===== src/rtl/fifo_rd_stream_if.sv =====
// Handshake bundle between the FIFO read port, the adapter and the
// downstream valid/ready consumer. The adapter uses the master view and the
// surrounding environment (FIFO owner plus stream sink) uses the slave view.
interface fifo_rd_stream_if #(
  parameter int DATA_WIDTH = 16,
  parameter int CNT_WIDTH  = 16
);
  logic                  enable;
  logic                  Empty;
  logic [DATA_WIDTH-1:0] DataOut;
  logic                  Read_EN;
  logic [DATA_WIDTH-1:0] m_data;
  logic                  m_valid;
  logic                  m_last;
  logic                  m_ready;
  logic [CNT_WIDTH-1:0]  pkt_count;

  modport master (
    input  enable, Empty, DataOut, m_ready,
    output Read_EN, m_data, m_valid, m_last, pkt_count
  );

  modport slave (
    output enable, Empty, DataOut, m_ready,
    input  Read_EN, m_data, m_valid, m_last, pkt_count
  );
endinterface


===== src/rtl/fifo_rd_stream.sv =====
// Read-side adapter for the synchronous FIFO. Pops words through
// Read_EN/DataOut/Empty and re-presents them as a valid/ready stream with a
// last flag every PKT_LEN words. A two-entry buffer hides the FIFO's
// one-cycle read latency so a word can leave every clock; a read is only
// issued when the word it returns is guaranteed a free buffer slot.
module fifo_rd_stream #(
  parameter int DATA_WIDTH = 16,
  parameter int PKT_LEN    = 8,
  parameter int CNT_WIDTH  = 16
) (
  input logic               clk,
  input logic               rst,
  fifo_rd_stream_if.master  bus
);
  localparam int IDX_W = $clog2(PKT_LEN);
  localparam logic [IDX_W-1:0] LAST_IDX = IDX_W'(PKT_LEN - 1);

  logic [DATA_WIDTH-1:0] buf0_q, buf0_d;
  logic [DATA_WIDTH-1:0] buf1_q, buf1_d;
  logic [1:0]            occ_q, occ_d;
  logic                  pend_q, pend_d;
  logic [IDX_W-1:0]      idx_q, idx_d;
  logic [CNT_WIDTH-1:0]  pktCount_q, pktCount_d;

  logic       mValid;
  logic       mLast;
  logic       pop;
  logic       readEn;
  logic [1:0] occAfterPop;
  logic [2:0] occSum;

  // Handshake, read credit and next-state for buffer, word index and packet counter
  always_comb begin
    mValid      = (occ_q != 2'd0);
    mLast       = mValid && (idx_q == LAST_IDX);
    pop         = mValid && bus.m_ready;
    occAfterPop = occ_q - {1'b0, pop};
    occSum      = {1'b0, occAfterPop} + {2'b00, pend_q};
    readEn      = !rst && bus.enable && !bus.Empty && (occSum < 3'd2);

    occ_d      = occSum[1:0];
    pend_d     = readEn;
    buf0_d     = buf0_q;
    buf1_d     = buf1_q;
    idx_d      = idx_q;
    pktCount_d = pktCount_q;

    if (pop) begin
      buf0_d = buf1_q;
      idx_d  = (idx_q == LAST_IDX) ? '0 : idx_q + IDX_W'(1);
      if (mLast) begin
        pktCount_d = pktCount_q + CNT_WIDTH'(1);
      end
    end

    // The returning word lands at the tail seen after this cycle's pop, so
    // with one entry being popped it becomes the new head on the same edge.
    if (pend_q) begin
      if (occAfterPop == 2'd0) begin
        buf0_d = bus.DataOut;
      end else begin
        buf1_d = bus.DataOut;
      end
    end
  end

  // State registers; reset also discards any read still in flight
  always_ff @(posedge clk or posedge rst) begin
    if (rst) begin
      buf0_q     <= '0;
      buf1_q     <= '0;
      occ_q      <= 2'd0;
      pend_q     <= 1'b0;
      idx_q      <= '0;
      pktCount_q <= '0;
    end else begin
      buf0_q     <= buf0_d;
      buf1_q     <= buf1_d;
      occ_q      <= occ_d;
      pend_q     <= pend_d;
      idx_q      <= idx_d;
      pktCount_q <= pktCount_d;
    end
  end

  // The credit check must keep the buffer from ever holding a third word
  always_ff @(posedge clk) begin
    if (!rst) begin
      assert (occSum <= 3'd2) else $error("fifo_rd_stream: output buffer overflow");
    end
  end

  assign bus.Read_EN   = readEn;
  assign bus.m_valid   = mValid;
  assign bus.m_last    = mLast;
  assign bus.m_data    = buf0_q;
  assign bus.pkt_count = pktCount_q;
endmodule


===== src/flat_wrapper.sv =====
// flat-port wrapper written by rule: the top's interface ports become plain ports
module fifo_rd_stream_flat 
#(
  parameter int DATA_WIDTH = 16,
  parameter int PKT_LEN    = 8,
  parameter int CNT_WIDTH  = 16
)
  (clk, rst, bus_enable, bus_Empty, bus_DataOut, bus_m_ready, bus_Read_EN, bus_m_data, bus_m_valid, bus_m_last, bus_pkt_count);
  fifo_rd_stream_if #(.DATA_WIDTH(DATA_WIDTH), .CNT_WIDTH(CNT_WIDTH)) bus_i ();
  input logic clk;
  input logic rst;
  input wire logic [$bits(bus_i.enable)-1:0] bus_enable;
  input wire logic [$bits(bus_i.Empty)-1:0] bus_Empty;
  input wire logic [$bits(bus_i.DataOut)-1:0] bus_DataOut;
  input wire logic [$bits(bus_i.m_ready)-1:0] bus_m_ready;
  output wire logic [$bits(bus_i.Read_EN)-1:0] bus_Read_EN;
  output wire logic [$bits(bus_i.m_data)-1:0] bus_m_data;
  output wire logic [$bits(bus_i.m_valid)-1:0] bus_m_valid;
  output wire logic [$bits(bus_i.m_last)-1:0] bus_m_last;
  output wire logic [$bits(bus_i.pkt_count)-1:0] bus_pkt_count;
  assign bus_i.enable = bus_enable;
  assign bus_i.Empty = bus_Empty;
  assign bus_i.DataOut = bus_DataOut;
  assign bus_i.m_ready = bus_m_ready;
  assign bus_Read_EN = bus_i.Read_EN;
  assign bus_m_data = bus_i.m_data;
  assign bus_m_valid = bus_i.m_valid;
  assign bus_m_last = bus_i.m_last;
  assign bus_pkt_count = bus_i.pkt_count;
  fifo_rd_stream #(.DATA_WIDTH(DATA_WIDTH), .PKT_LEN(PKT_LEN), .CNT_WIDTH(CNT_WIDTH)) u_core (.clk(clk), .rst(rst), .bus(bus_i));
endmodule

===== config.mk =====
export PLATFORM = asap7
export DESIGN_NAME = fifo_rd_stream_flat
export DESIGN_NICKNAME = d
export VERILOG_FILES = /design/src/rtl/fifo_rd_stream_if.sv /design/src/rtl/fifo_rd_stream.sv /design/src/flat_wrapper.sv
export SDC_FILE = /design/constraint.sdc
export NUM_CORES = 1
export LEC_CHECK = 0
export BUFFER_PORTS_ARGS = -buffer_cell BUFx2_ASAP7_75t_R
export CORE_MARGIN = 1.5
export CORE_UTILIZATION = 25
export CORNER = WC
export CTS_CLUSTER_SIZE = 16
export DETAILED_ROUTE_END_ITERATION = 16
export GPL_TIMING_DRIVEN = 0
export PLACE_DENSITY_LB_ADDON = 0.3
export SETUP_SLACK_MARGIN = 30.0
export SLEW_MARGIN = 20
export SYNTH_ARGS = -nofsm -noshare
export SYNTH_HDL_FRONTEND = slang
export SYNTH_SLANG_ARGS = --single-unit

===== constraint.sdc =====
# times in ps, capacitances in fF
create_clock -name clk -period 1140 [get_ports clk]
set_clock_uncertainty 20 [all_clocks]
set_input_delay 285 -clock clk [delete_from_list [all_inputs] [get_ports clk]]
set_output_delay 285 -clock clk [all_outputs]
set_load 0.5 [all_outputs]

==> results.toml, run 1 <==
[status]
status = "complete, no violations"

[finish]
diodes = 0
area_delta_synth_final_pct = 26.2
finalInstanceArea_sq_um = 49.1
multi_input_area_sq_um = 15.8
final-seq-area_sq_um = 20.5
final_nets = 382
final_layout_size_suffix_gt1_frac = 0.339
fill_cells = 696

[timing]
layout_min_cycle_time_ps = 823
whs_ps = 81.8
rsz0062_at_grt = "no"
final_max_slew_viol_count = 0
max-slew-margin-rel = 0.581
period_share = 0.722
fin_tns_setup_ps = 0
fmax_ghz = 1.21
setup_viol_count_final = 0
hold_viol_final = 0
worstMarginPinSlew_ps = 134

[worst_setup_path]
cp.arrival_ps = 518
max_stage_delay_ps = 68
end_kind = "output port"
r2r_slack_ps = 667
required_ps = 835
start_kind = "input pin"
cp_cell_sequence = "BUFx2, OR2x2, AO21x1, BUFx2, AND5x1, BUFx2"
critPathKind = "input pin to output port"
crit_slowest_cell = "AND5x1"
r2r_cells = 5
cp_common_cell = "BUFx2"
critPathMaxFanout = 6

[synthesis]
synth_cell_types = 24
syn_inst = 244
synth.avg_cell_area_sq_um = 0.160
synthTopCellsByCount = "DFFASRHQNx1, INVx1, NAND2x1"
synth_top_area_frac = 0.526
synth.most_common_cell = "DFFASRHQNx1"
synth_top_cell_by_area = "DFFASRHQNx1"
ys_seq_elements = 54
synth_ff_type = "DFFASRHQNx1"
synth_area_leaders = "DFFASRHQNx1, AOI211x1, OA21x2"
yosysWarningCount = 1
ys_seq_area_frac = 0.526
synthesis.area_sq_um = 38.9
async_flop_share = 1.00

[placement]
port_buffers = 55
hpwl_um = 625
dpl_cell_area_sq_um = 48.4
place_congestion = 0.546

[floorplan]
rows = 45
start_util = 0.258
die_w_um = 15.5
core-area_sq_um = 151
pin_count = 56
die_h_um = 15.5
die-area_sq_um = 240

[clocking]
tritoncts = "built"
cts.repair.resized = 0
cts_buffer_depth = 2
cts_hold_buf = 0
insertion_delay_ps = 84
clock_sink_count = 54
htree_levels = 2
path_clk_slew_ps = 41
cts_made_buffers = 5
post-cts-setup-buffers = 0
cts_root_buffer = "BUFx4"

[global_routing]
grt_max_degree = 23
grt_remaining_overflow = 0
grt_pass1_vias = 2436
grt_first_pass_wirelength_mm = 1.34
grt_usage = 0.0431

[detailed_routing]
route.detailed.drc = 0
via_count = 2630
first_iter_violations = 60
drtAntennaViolNets = 0
wirelength_um = 839
drtPass1Iterations = 4
avgRoutedWirePerCell_um = 1.86
via_per_inst = 5.84

[hold_path]
hold_path_depth = 2
min_path_type = "flop to flop"

[job]
cap_violations = 0

[power]
p_leak_nw = 407
ir_worst_vdd_v = 0.000580
powerDensity_nw_per_um2 = 2760
==> cell usage in the layout, fill, tap and decap left out, drive strengths merged, types with 9 or more instances in the layout <==
cell / netlist / final
BUF: 13 / 76
DFFASRHQN: 54 / 54
TIEHI: 1 / 54
INV: 36 / 36
NAND2: 19 / 19
AO21: 18 / 18
OA21: 18 / 18
AND3: 17 / 17
AOI211: 16 / 16
XNOR2: 14 / 14
OR3: 9 / 9
==> metrics by stage <==
step | util | cells | setup WS [ps] | total power, W
3_3_place_gp | 0.317 | 442 | 2.77 | 0.000115
6_report | 0.326 | 450 | 317 | 0.000135
3_5_place_dp | 0.321 | 444 | 316 | 0.000116
5_1_grt | 0.326 | 450 | 307 | 0.000142
2_1_floorplan | - | 297 | 168 | 0.000101
4_1_cts | 0.326 | 450 | 315 | 0.000137
==> cells by family after synthesis <==
group,count (synthesis),synth area share
compound gates,55,0.169
simple gates,67,0.161
flops,54,0.526
other cells,1,0.00112
xor+xnor,18,0.0764
buf+inv,49,0.0674
==> critical path: cells and delay by family <==
family	cells	cell delay [ps]
AOI/OAI and AO/OA	1	30
buffers and inverters	3	99
and+or+nand+nor	2	103
==> flip-flops by register name, indices dropped and copies added (netlist names) <==
| name | cells |
|---|---|
| u_core.pend_q | 1 |
| u_core.idx_q | 3 |
| u_core.bus.pkt_count | 16 |
| u_core.occ_q | 2 |
| u_core.bus.m_data | 16 |
| u_core.buf1_q | 16 |
==> power breakdown <==
part | internal (W) | switching, W | total, W
Combinational | 0.0000264 | 0.0000187 | 0.0000453
Sequential | 0.0000588 | 0.00000968 | 0.0000686
Clock | 0.00000857 | 0.0000130 | 0.0000216
==> routing by layer <==
metal | vias to the layer above | part of all wire | GRT usage | routed length (um)
M1 | 980 | - | - | -
M2 | 1486 | 0.43 | 0.107 | 362
M3 | 136 | 0.43 | 0.0714 | 361
M4 | 28 | 0.098 | 0.0203 | 82
M5 | 0 | 0.039 | 0.0140 | 33
M6 | 0 | 0 | 0 | 0
M7 | - | 0 | 0 | 0
==> worst paths after layout <==
check | endpoint | start
worst max-delay path | bus_Read_EN | bus_m_ready
worst min-delay path | u_core.buf1_q[8] | u_core.buf1_q[8]
worst max register to register | u_core.bus.pkt_count[6] | u_core.occ_q[1]
worst min register to register | u_core.buf1_q[8] | u_core.buf1_q[8]
max in group asynchronous | u_core.bus.m_data[12] | rst
min in group asynchronous | u_core.bus.pkt_count[9] | rst
==> layout make-up <==
| cell class | count | area share |
|---|---|---|
| Buffer | 13 | 0.0211 |
| Tap cell | 90 | 0.0534 |
| Timing Repair Buffer | 57 | 0.0923 |
| Clock buffer | 6 | 0.0140 |
| Multi-Input combinational cell | 140 | 0.321 |
| Inverter | 36 | 0.0329 |
| Tie cell | 54 | 0.0481 |
| Sequential cell | 54 | 0.417 |
Note: power is estimated with default switching activity, not from simulation.
==> run 2: changes to the inputs <==
Settings changed: ABC_AREA set to 1.
Clock period 1140 ps to 715 ps, I/O delays scaled along.
==> run 2 against run 1 <==
Effect of this change: area after synthesis rose by 12%; register-to-register slack got worse by 380 ps; clock-buffer cell count rose by 1; critical endpoint unchanged; largest cell class unchanged; largest power group unchanged.
==> results.toml, run 2 <==
[status]
status = "complete, no violations"

[timing]
setup_viol_count_final = 0
final_max_slew_viol_count = 0
layout_min_cycle_time_ps = 642
rsz0062_at_grt = "no"
hold_viol_final = 0
period_share = 0.898
worstMarginPinSlew_ps = 116
fin_tns_setup_ps = 0
max-slew-margin-rel = 0.637
fmax_ghz = 1.56

[synthesis]
synth.most_common_cell = "INVx1"
synth_top_area_frac = 0.471
async_flop_share = 1.00
synthTopCellsByCount = "INVx1, DFFASRHQNx1, NAND2x1"
synth_area_leaders = "DFFASRHQNx1, NAND2x1, INVx1"
synth_cell_types = 21
yosysWarningCount = 1
synth.avg_cell_area_sq_um = 0.139
ys_seq_elements = 54
synthesis.area_sq_um = 43.5
synth_top_cell_by_area = "DFFASRHQNx1"
ys_seq_area_frac = 0.471
synth_ff_type = "DFFASRHQNx1"
syn_inst = 314

[floorplan]
die-area_sq_um = 262
start_util = 0.255
pin_count = 56
die_w_um = 16.2
rows = 48
die_h_um = 16.2
core-area_sq_um = 171

[detailed_routing]
drtAntennaViolNets = 0
first_iter_violations = 56
route.detailed.drc = 0
avgRoutedWirePerCell_um = 1.67
via_per_inst = 5.50
wirelength_um = 881
drtPass1Iterations = 2
via_count = 2903
wl_m4_um = 61
dr_wl_m3_um = 410
m2_length_um = 367

[worst_setup_path]
critPathMaxFanout = 10
cp.arrival_ps = 444
cp_common_cell = "BUFx2"
startpoint = "u_core.pend_q"
crit_family = "buffers and inverters"
start_kind = "flop"
r2r_start = "u_core.occ_q[1]"
cp_cell_sequence = "INVx1, BUFx2, NAND2x1, AND3x1, BUFx2"
required_ps = 516
path_buf_inv = 3
crit_slowest_cell = "DFFASRHQNx1"
critPathKind = "flop to output port"
max_stage_delay_ps = 108
end_kind = "output port"

[finish]
multi_input_area_sq_um = 19.0
fill_cells = 829
final_cell_mix = "INVx1, BUFx2, DFFASRHQNx1, TIEHIx1, NAND2x1"
finalInstanceArea_sq_um = 54.0
final_nets = 452
final_layout_size_suffix_gt1_frac = 0.275
final-seq-area_sq_um = 20.5
area_delta_synth_final_pct = 24.2
diodes = 0

[global_routing]
grt_pass1_vias = 2717
grt_first_pass_wirelength_mm = 1.38
grt_remaining_overflow = 0
grt_usage = 0.0410
grt_max_degree = 24

[clocking]
cts_made_buffers = 5
insertion_delay_ps = 86
path_clk_slew_ps = 45
cts.repair.resized = 0
clock_sink_count = 54
post-cts-setup-buffers = 0
tritoncts = "built"
cts_hold_buf = 0
htree_levels = 2
cts_buffer_depth = 2
cts_root_buffer = "BUFx4"

[placement]
port_buffers = 55
dpl_cell_area_sq_um = 53.1
place_congestion = 0.505
hpwl_um = 686

[hold_path]
min_path_type = "flop to flop"
min-delay-start = "u_core.bus.m_data[14]"

[power]
ir_worst_vdd_v = 0.000986
powerDensity_nw_per_um2 = 4810
p_leak_nw = 538
fin_total_pwr_w = 0.000260

[job]
cap_violations = 0
## run 2: cell types whose count changed in the layout (fill, tap and decap cells not counted), moves of 6 or more
cell	previous run	this run
OR5x2	6	0
NOR3x1	0	6
NAND2x1	19	49
OR3x1	9	0
INVx1	34	59
BUFx2	66	59
OAI21x1	3	19
AOI211x1	16	0
XNOR2x1	6	0
XOR2x2	4	15
XNOR2x2	8	0
NOR2x1	2	22
## run 2: cell type report
type	instances	share of cell area
flip-flops and latches	54	0.379
multi-input cells	185	0.351
repair buffers	57	0.0834
inverters	63	0.0523
well taps	96	0.0518
tie cells	54	0.0437
plain buffers	11	0.0224
clock buffers	7	0.0146
clock inverters	1	0.00189
## run 2: kinds of logic after synthesis
logic type | Yosys count | synth area share
AOI/OAI and AO/OA | 61 | 0.144
DFF | 54 | 0.471
buffers and inverters | 74 | 0.0922
and+or+nand+nor | 109 | 0.237
xor gates and xnor gates | 15 | 0.0553
other | 1 | 0.00101
## run 2: worst register-to-register path, delay by kind of cell (launching register included)
kind / cells / stage delay [ps]
simple gates: 1 / 27
flops: 1 / 127
compound gates: 3 / 97
buf+inv: 4 / 132
## run 2: worst paths after layout
path	endpoint	slack, ps	cells after the start
min in group asynchronous	u_core.bus.m_data[12]	83	2
worst min register to register	u_core.bus.m_data[14]	60	1
worst min-delay path	u_core.bus.m_data[14]	60	1
worst max register to register	u_core.bus.m_data[12]	284	8
worst max-delay path	bus_Read_EN	73	5
max in group asynchronous	u_core.bus.pkt_count[0]	493	3
## run 2: report_power, final
group          internal (W)  switching [W]
sequential        0.0000968      0.0000158
combinational     0.0000522      0.0000557
clock             0.0000164      0.0000226
total              0.000165      0.0000941
## run 2: through the flow
| stage | instances | setup WS, ps | hold WS, ps | util |
|---|---|---|---|---|
| finish | 528 | 72.6 | 60.4 | 0.316 |
| global route | 528 | 54.6 | 62.9 | 0.316 |
| CTS | 528 | 71.6 | 61.4 | 0.316 |
| detailed placement | 520 | 94.1 | 61.9 | 0.311 |
| global placement | 518 | -27.9 | 61.4 | 0.308 |
| floorplan | 367 | 94.2 | 58.8 | - |
## run 2: layer usage
layer | up-vias | global-route usage | share of wire
M5 | 0 | 0.0171 | 0.048
M3 | 125 | 0.0770 | 0.47
M4 | 42 | 0.0137 | 0.069
M6 | 0 | 0 | 0
M7 | - | 0 | 0
M2 | 1598 | 0.0930 | 0.42
M1 | 1138 | - | -
==> run 3: changes to the inputs <==
Settings changed: MAX_ROUTING_LAYER set to M5.
==> run 3 against run 2 <==
Effect of this change: final cell count stayed put; worst hold slack hardly changed; highest routed layer unchanged; critical endpoint unchanged; register-to-register slack about the same; sequential share of layout area unchanged.
==> results.toml, run 3 (synthesis results as in run 2) <==
[timing]
fmax_ghz = 1.56
fin_ws_ps = 72.7
final_max_slew_viol_count = 0
period_share = 0.898
worstMarginPinSlew_ps = 115
setup_viol_count_final = 0
fin_tns_setup_ps = 0
layout_min_cycle_time_ps = 642
max-slew-margin-rel = 0.639
rsz0062_at_grt = "no"
hold_viol_final = 0

[global_routing]
grt_usage = 0.0533
grt_use_m2 = 0.0923
grt_max_degree = 24
grt_remaining_overflow = 0
use_m4 = 0.0138
grt.busiest_layer = "M2"
grt_pass1_vias = 2728
m3_usage = 0.0756
grt_first_pass_wirelength_mm = 1.38

[clocking]
insertion_delay_ps = 86
tritoncts = "built"
cts_hold_buf = 0
post-cts-setup-buffers = 0
htree_levels = 2
path_clk_slew_ps = 45
clock_sink_count = 54
cts_buffer_depth = 2
cts_root_buffer = "BUFx4"
cts.repair.resized = 0
cts_made_buffers = 5

[floorplan]
pin_count = 56
die_h_um = 16.2
start_util = 0.255
die_w_um = 16.2
core-area_sq_um = 171
die-area_sq_um = 262
rows = 48

[placement]
place_congestion = 0.534
hpwl_um = 686
place_ws_ps = 94.1
port_buffers = 55

[job]
cap_violations = 0

[worst_setup_path]
r2r_start = "u_core.occ_q[1]"
timing.critical_path.to = "bus_Read_EN"
start_kind = "flop"
cp.arrival_ps = 444
required_ps = 516
critPathKind = "flop to output port"
cp_cell_sequence = "INVx1, BUFx2, NAND2x1, AND3x1, BUFx2"
crit_slowest_cell = "DFFASRHQNx1"
r2r_end = "u_core.bus.m_data[12]"
cp_common_cell = "BUFx2"
max_stage_delay_ps = 108
r2r_slack_ps = 284
critPathMaxFanout = 10
startpoint = "u_core.pend_q"
end_kind = "output port"
r2r_cells = 8

[detailed_routing]
first_iter_violations = 57
via_per_inst = 5.45
route.detailed.drc = 0
avgRoutedWirePerCell_um = 1.67
wirelength_um = 881
drtPass1Iterations = 2
via_count = 2875
drtAntennaViolNets = 0

[finish]
area_delta_synth_final_pct = 24.2
final_layout_size_suffix_gt1_frac = 0.275
diodes = 0
final_nets = 452
final_cell_mix = "INVx1, BUFx2, DFFASRHQNx1, TIEHIx1, NAND2x1"

[power]
p_leak_nw = 538
p_sw_w = 0.0000940
clkPwrFrac = 0.149
comb_power_share = 0.417
power.share.sequential = 0.434
p_int_w = 0.000165
powerDensity_nw_per_um2 = 4810
switching_share = 0.362
ir_worst_vdd_v = 0.000984

[status]
status = "complete, no violations"

[hold_path]
min_path_type = "flop to flop"
-- run 3: area by class of cell --
cell class              instances  area, sq um
clock inverters                 1        0.102
multi-input cells             185         19.0
clock buffers                   7        0.787
inverters                      63         2.83
flip-flops and latches         54         20.5
tie cells                      54         2.36
plain buffers                  11         1.21
fillers                       829          117
repair buffers                 57         4.51
well taps                      96         2.80
-- run 3: worst min path at each step --
stage | start | to | depth (start not counted)
floorplan | u_core.bus.m_data[10] | u_core.bus.m_data[10] | 1
global placement | u_core.bus.m_data[6] | u_core.bus.m_data[6] | 1
detailed placement | u_core.bus.m_data[9] | u_core.bus.m_data[9] | 1
CTS | u_core.bus.m_data[9] | u_core.bus.m_data[9] | 1
global route | u_core.bus.m_data[8] | u_core.bus.m_data[8] | 1
finish | u_core.bus.m_data[14] | u_core.bus.m_data[14] | 1
-- run 3: power by group through the flow --
stage | sequential (W) | clock [W] | combinational, W
after floorplan | 0.000113 | 0 | 0.0000837
after global placement | 0.000115 | 0 | 0.000108
after detailed placement | 0.000115 | 0 | 0.000109
after CTS | 0.000113 | 0.0000405 | 0.000110
after global routing | 0.000114 | 0.0000425 | 0.000116
final | 0.000113 | 0.0000388 | 0.000108
-- run 3: per-stage QoR --
step	hold slack [ps]	utilization	std cells	power [W]	area (sq um)
after detailed placement	61.9	0.311	520	0.000224	53.1
after global routing	62.9	0.316	528	0.000273	54.0
after floorplan	58.8	-	367	0.000197	45.8
after global placement	61.4	0.308	518	0.000222	52.6
after CTS	61.5	0.316	528	0.000263	54.0
final	60.4	0.316	528	0.000260	54.0
-- run 3: layer usage --
metal / vias to the layer above / routed length [um]
M7: - / 0
M6: 0 / 0
M5: 0 / 49
M4: 42 / 62
M3: 124 / 401
M2: 1571 / 366
M1: 1138 / -
-- run 3: worst max-delay path: cells and delay by family, from the launching register on --
kind	cells	cell delay (ps)
buffers and inverters	3	163
DFF	1	108
and+or+nand+nor	2	85
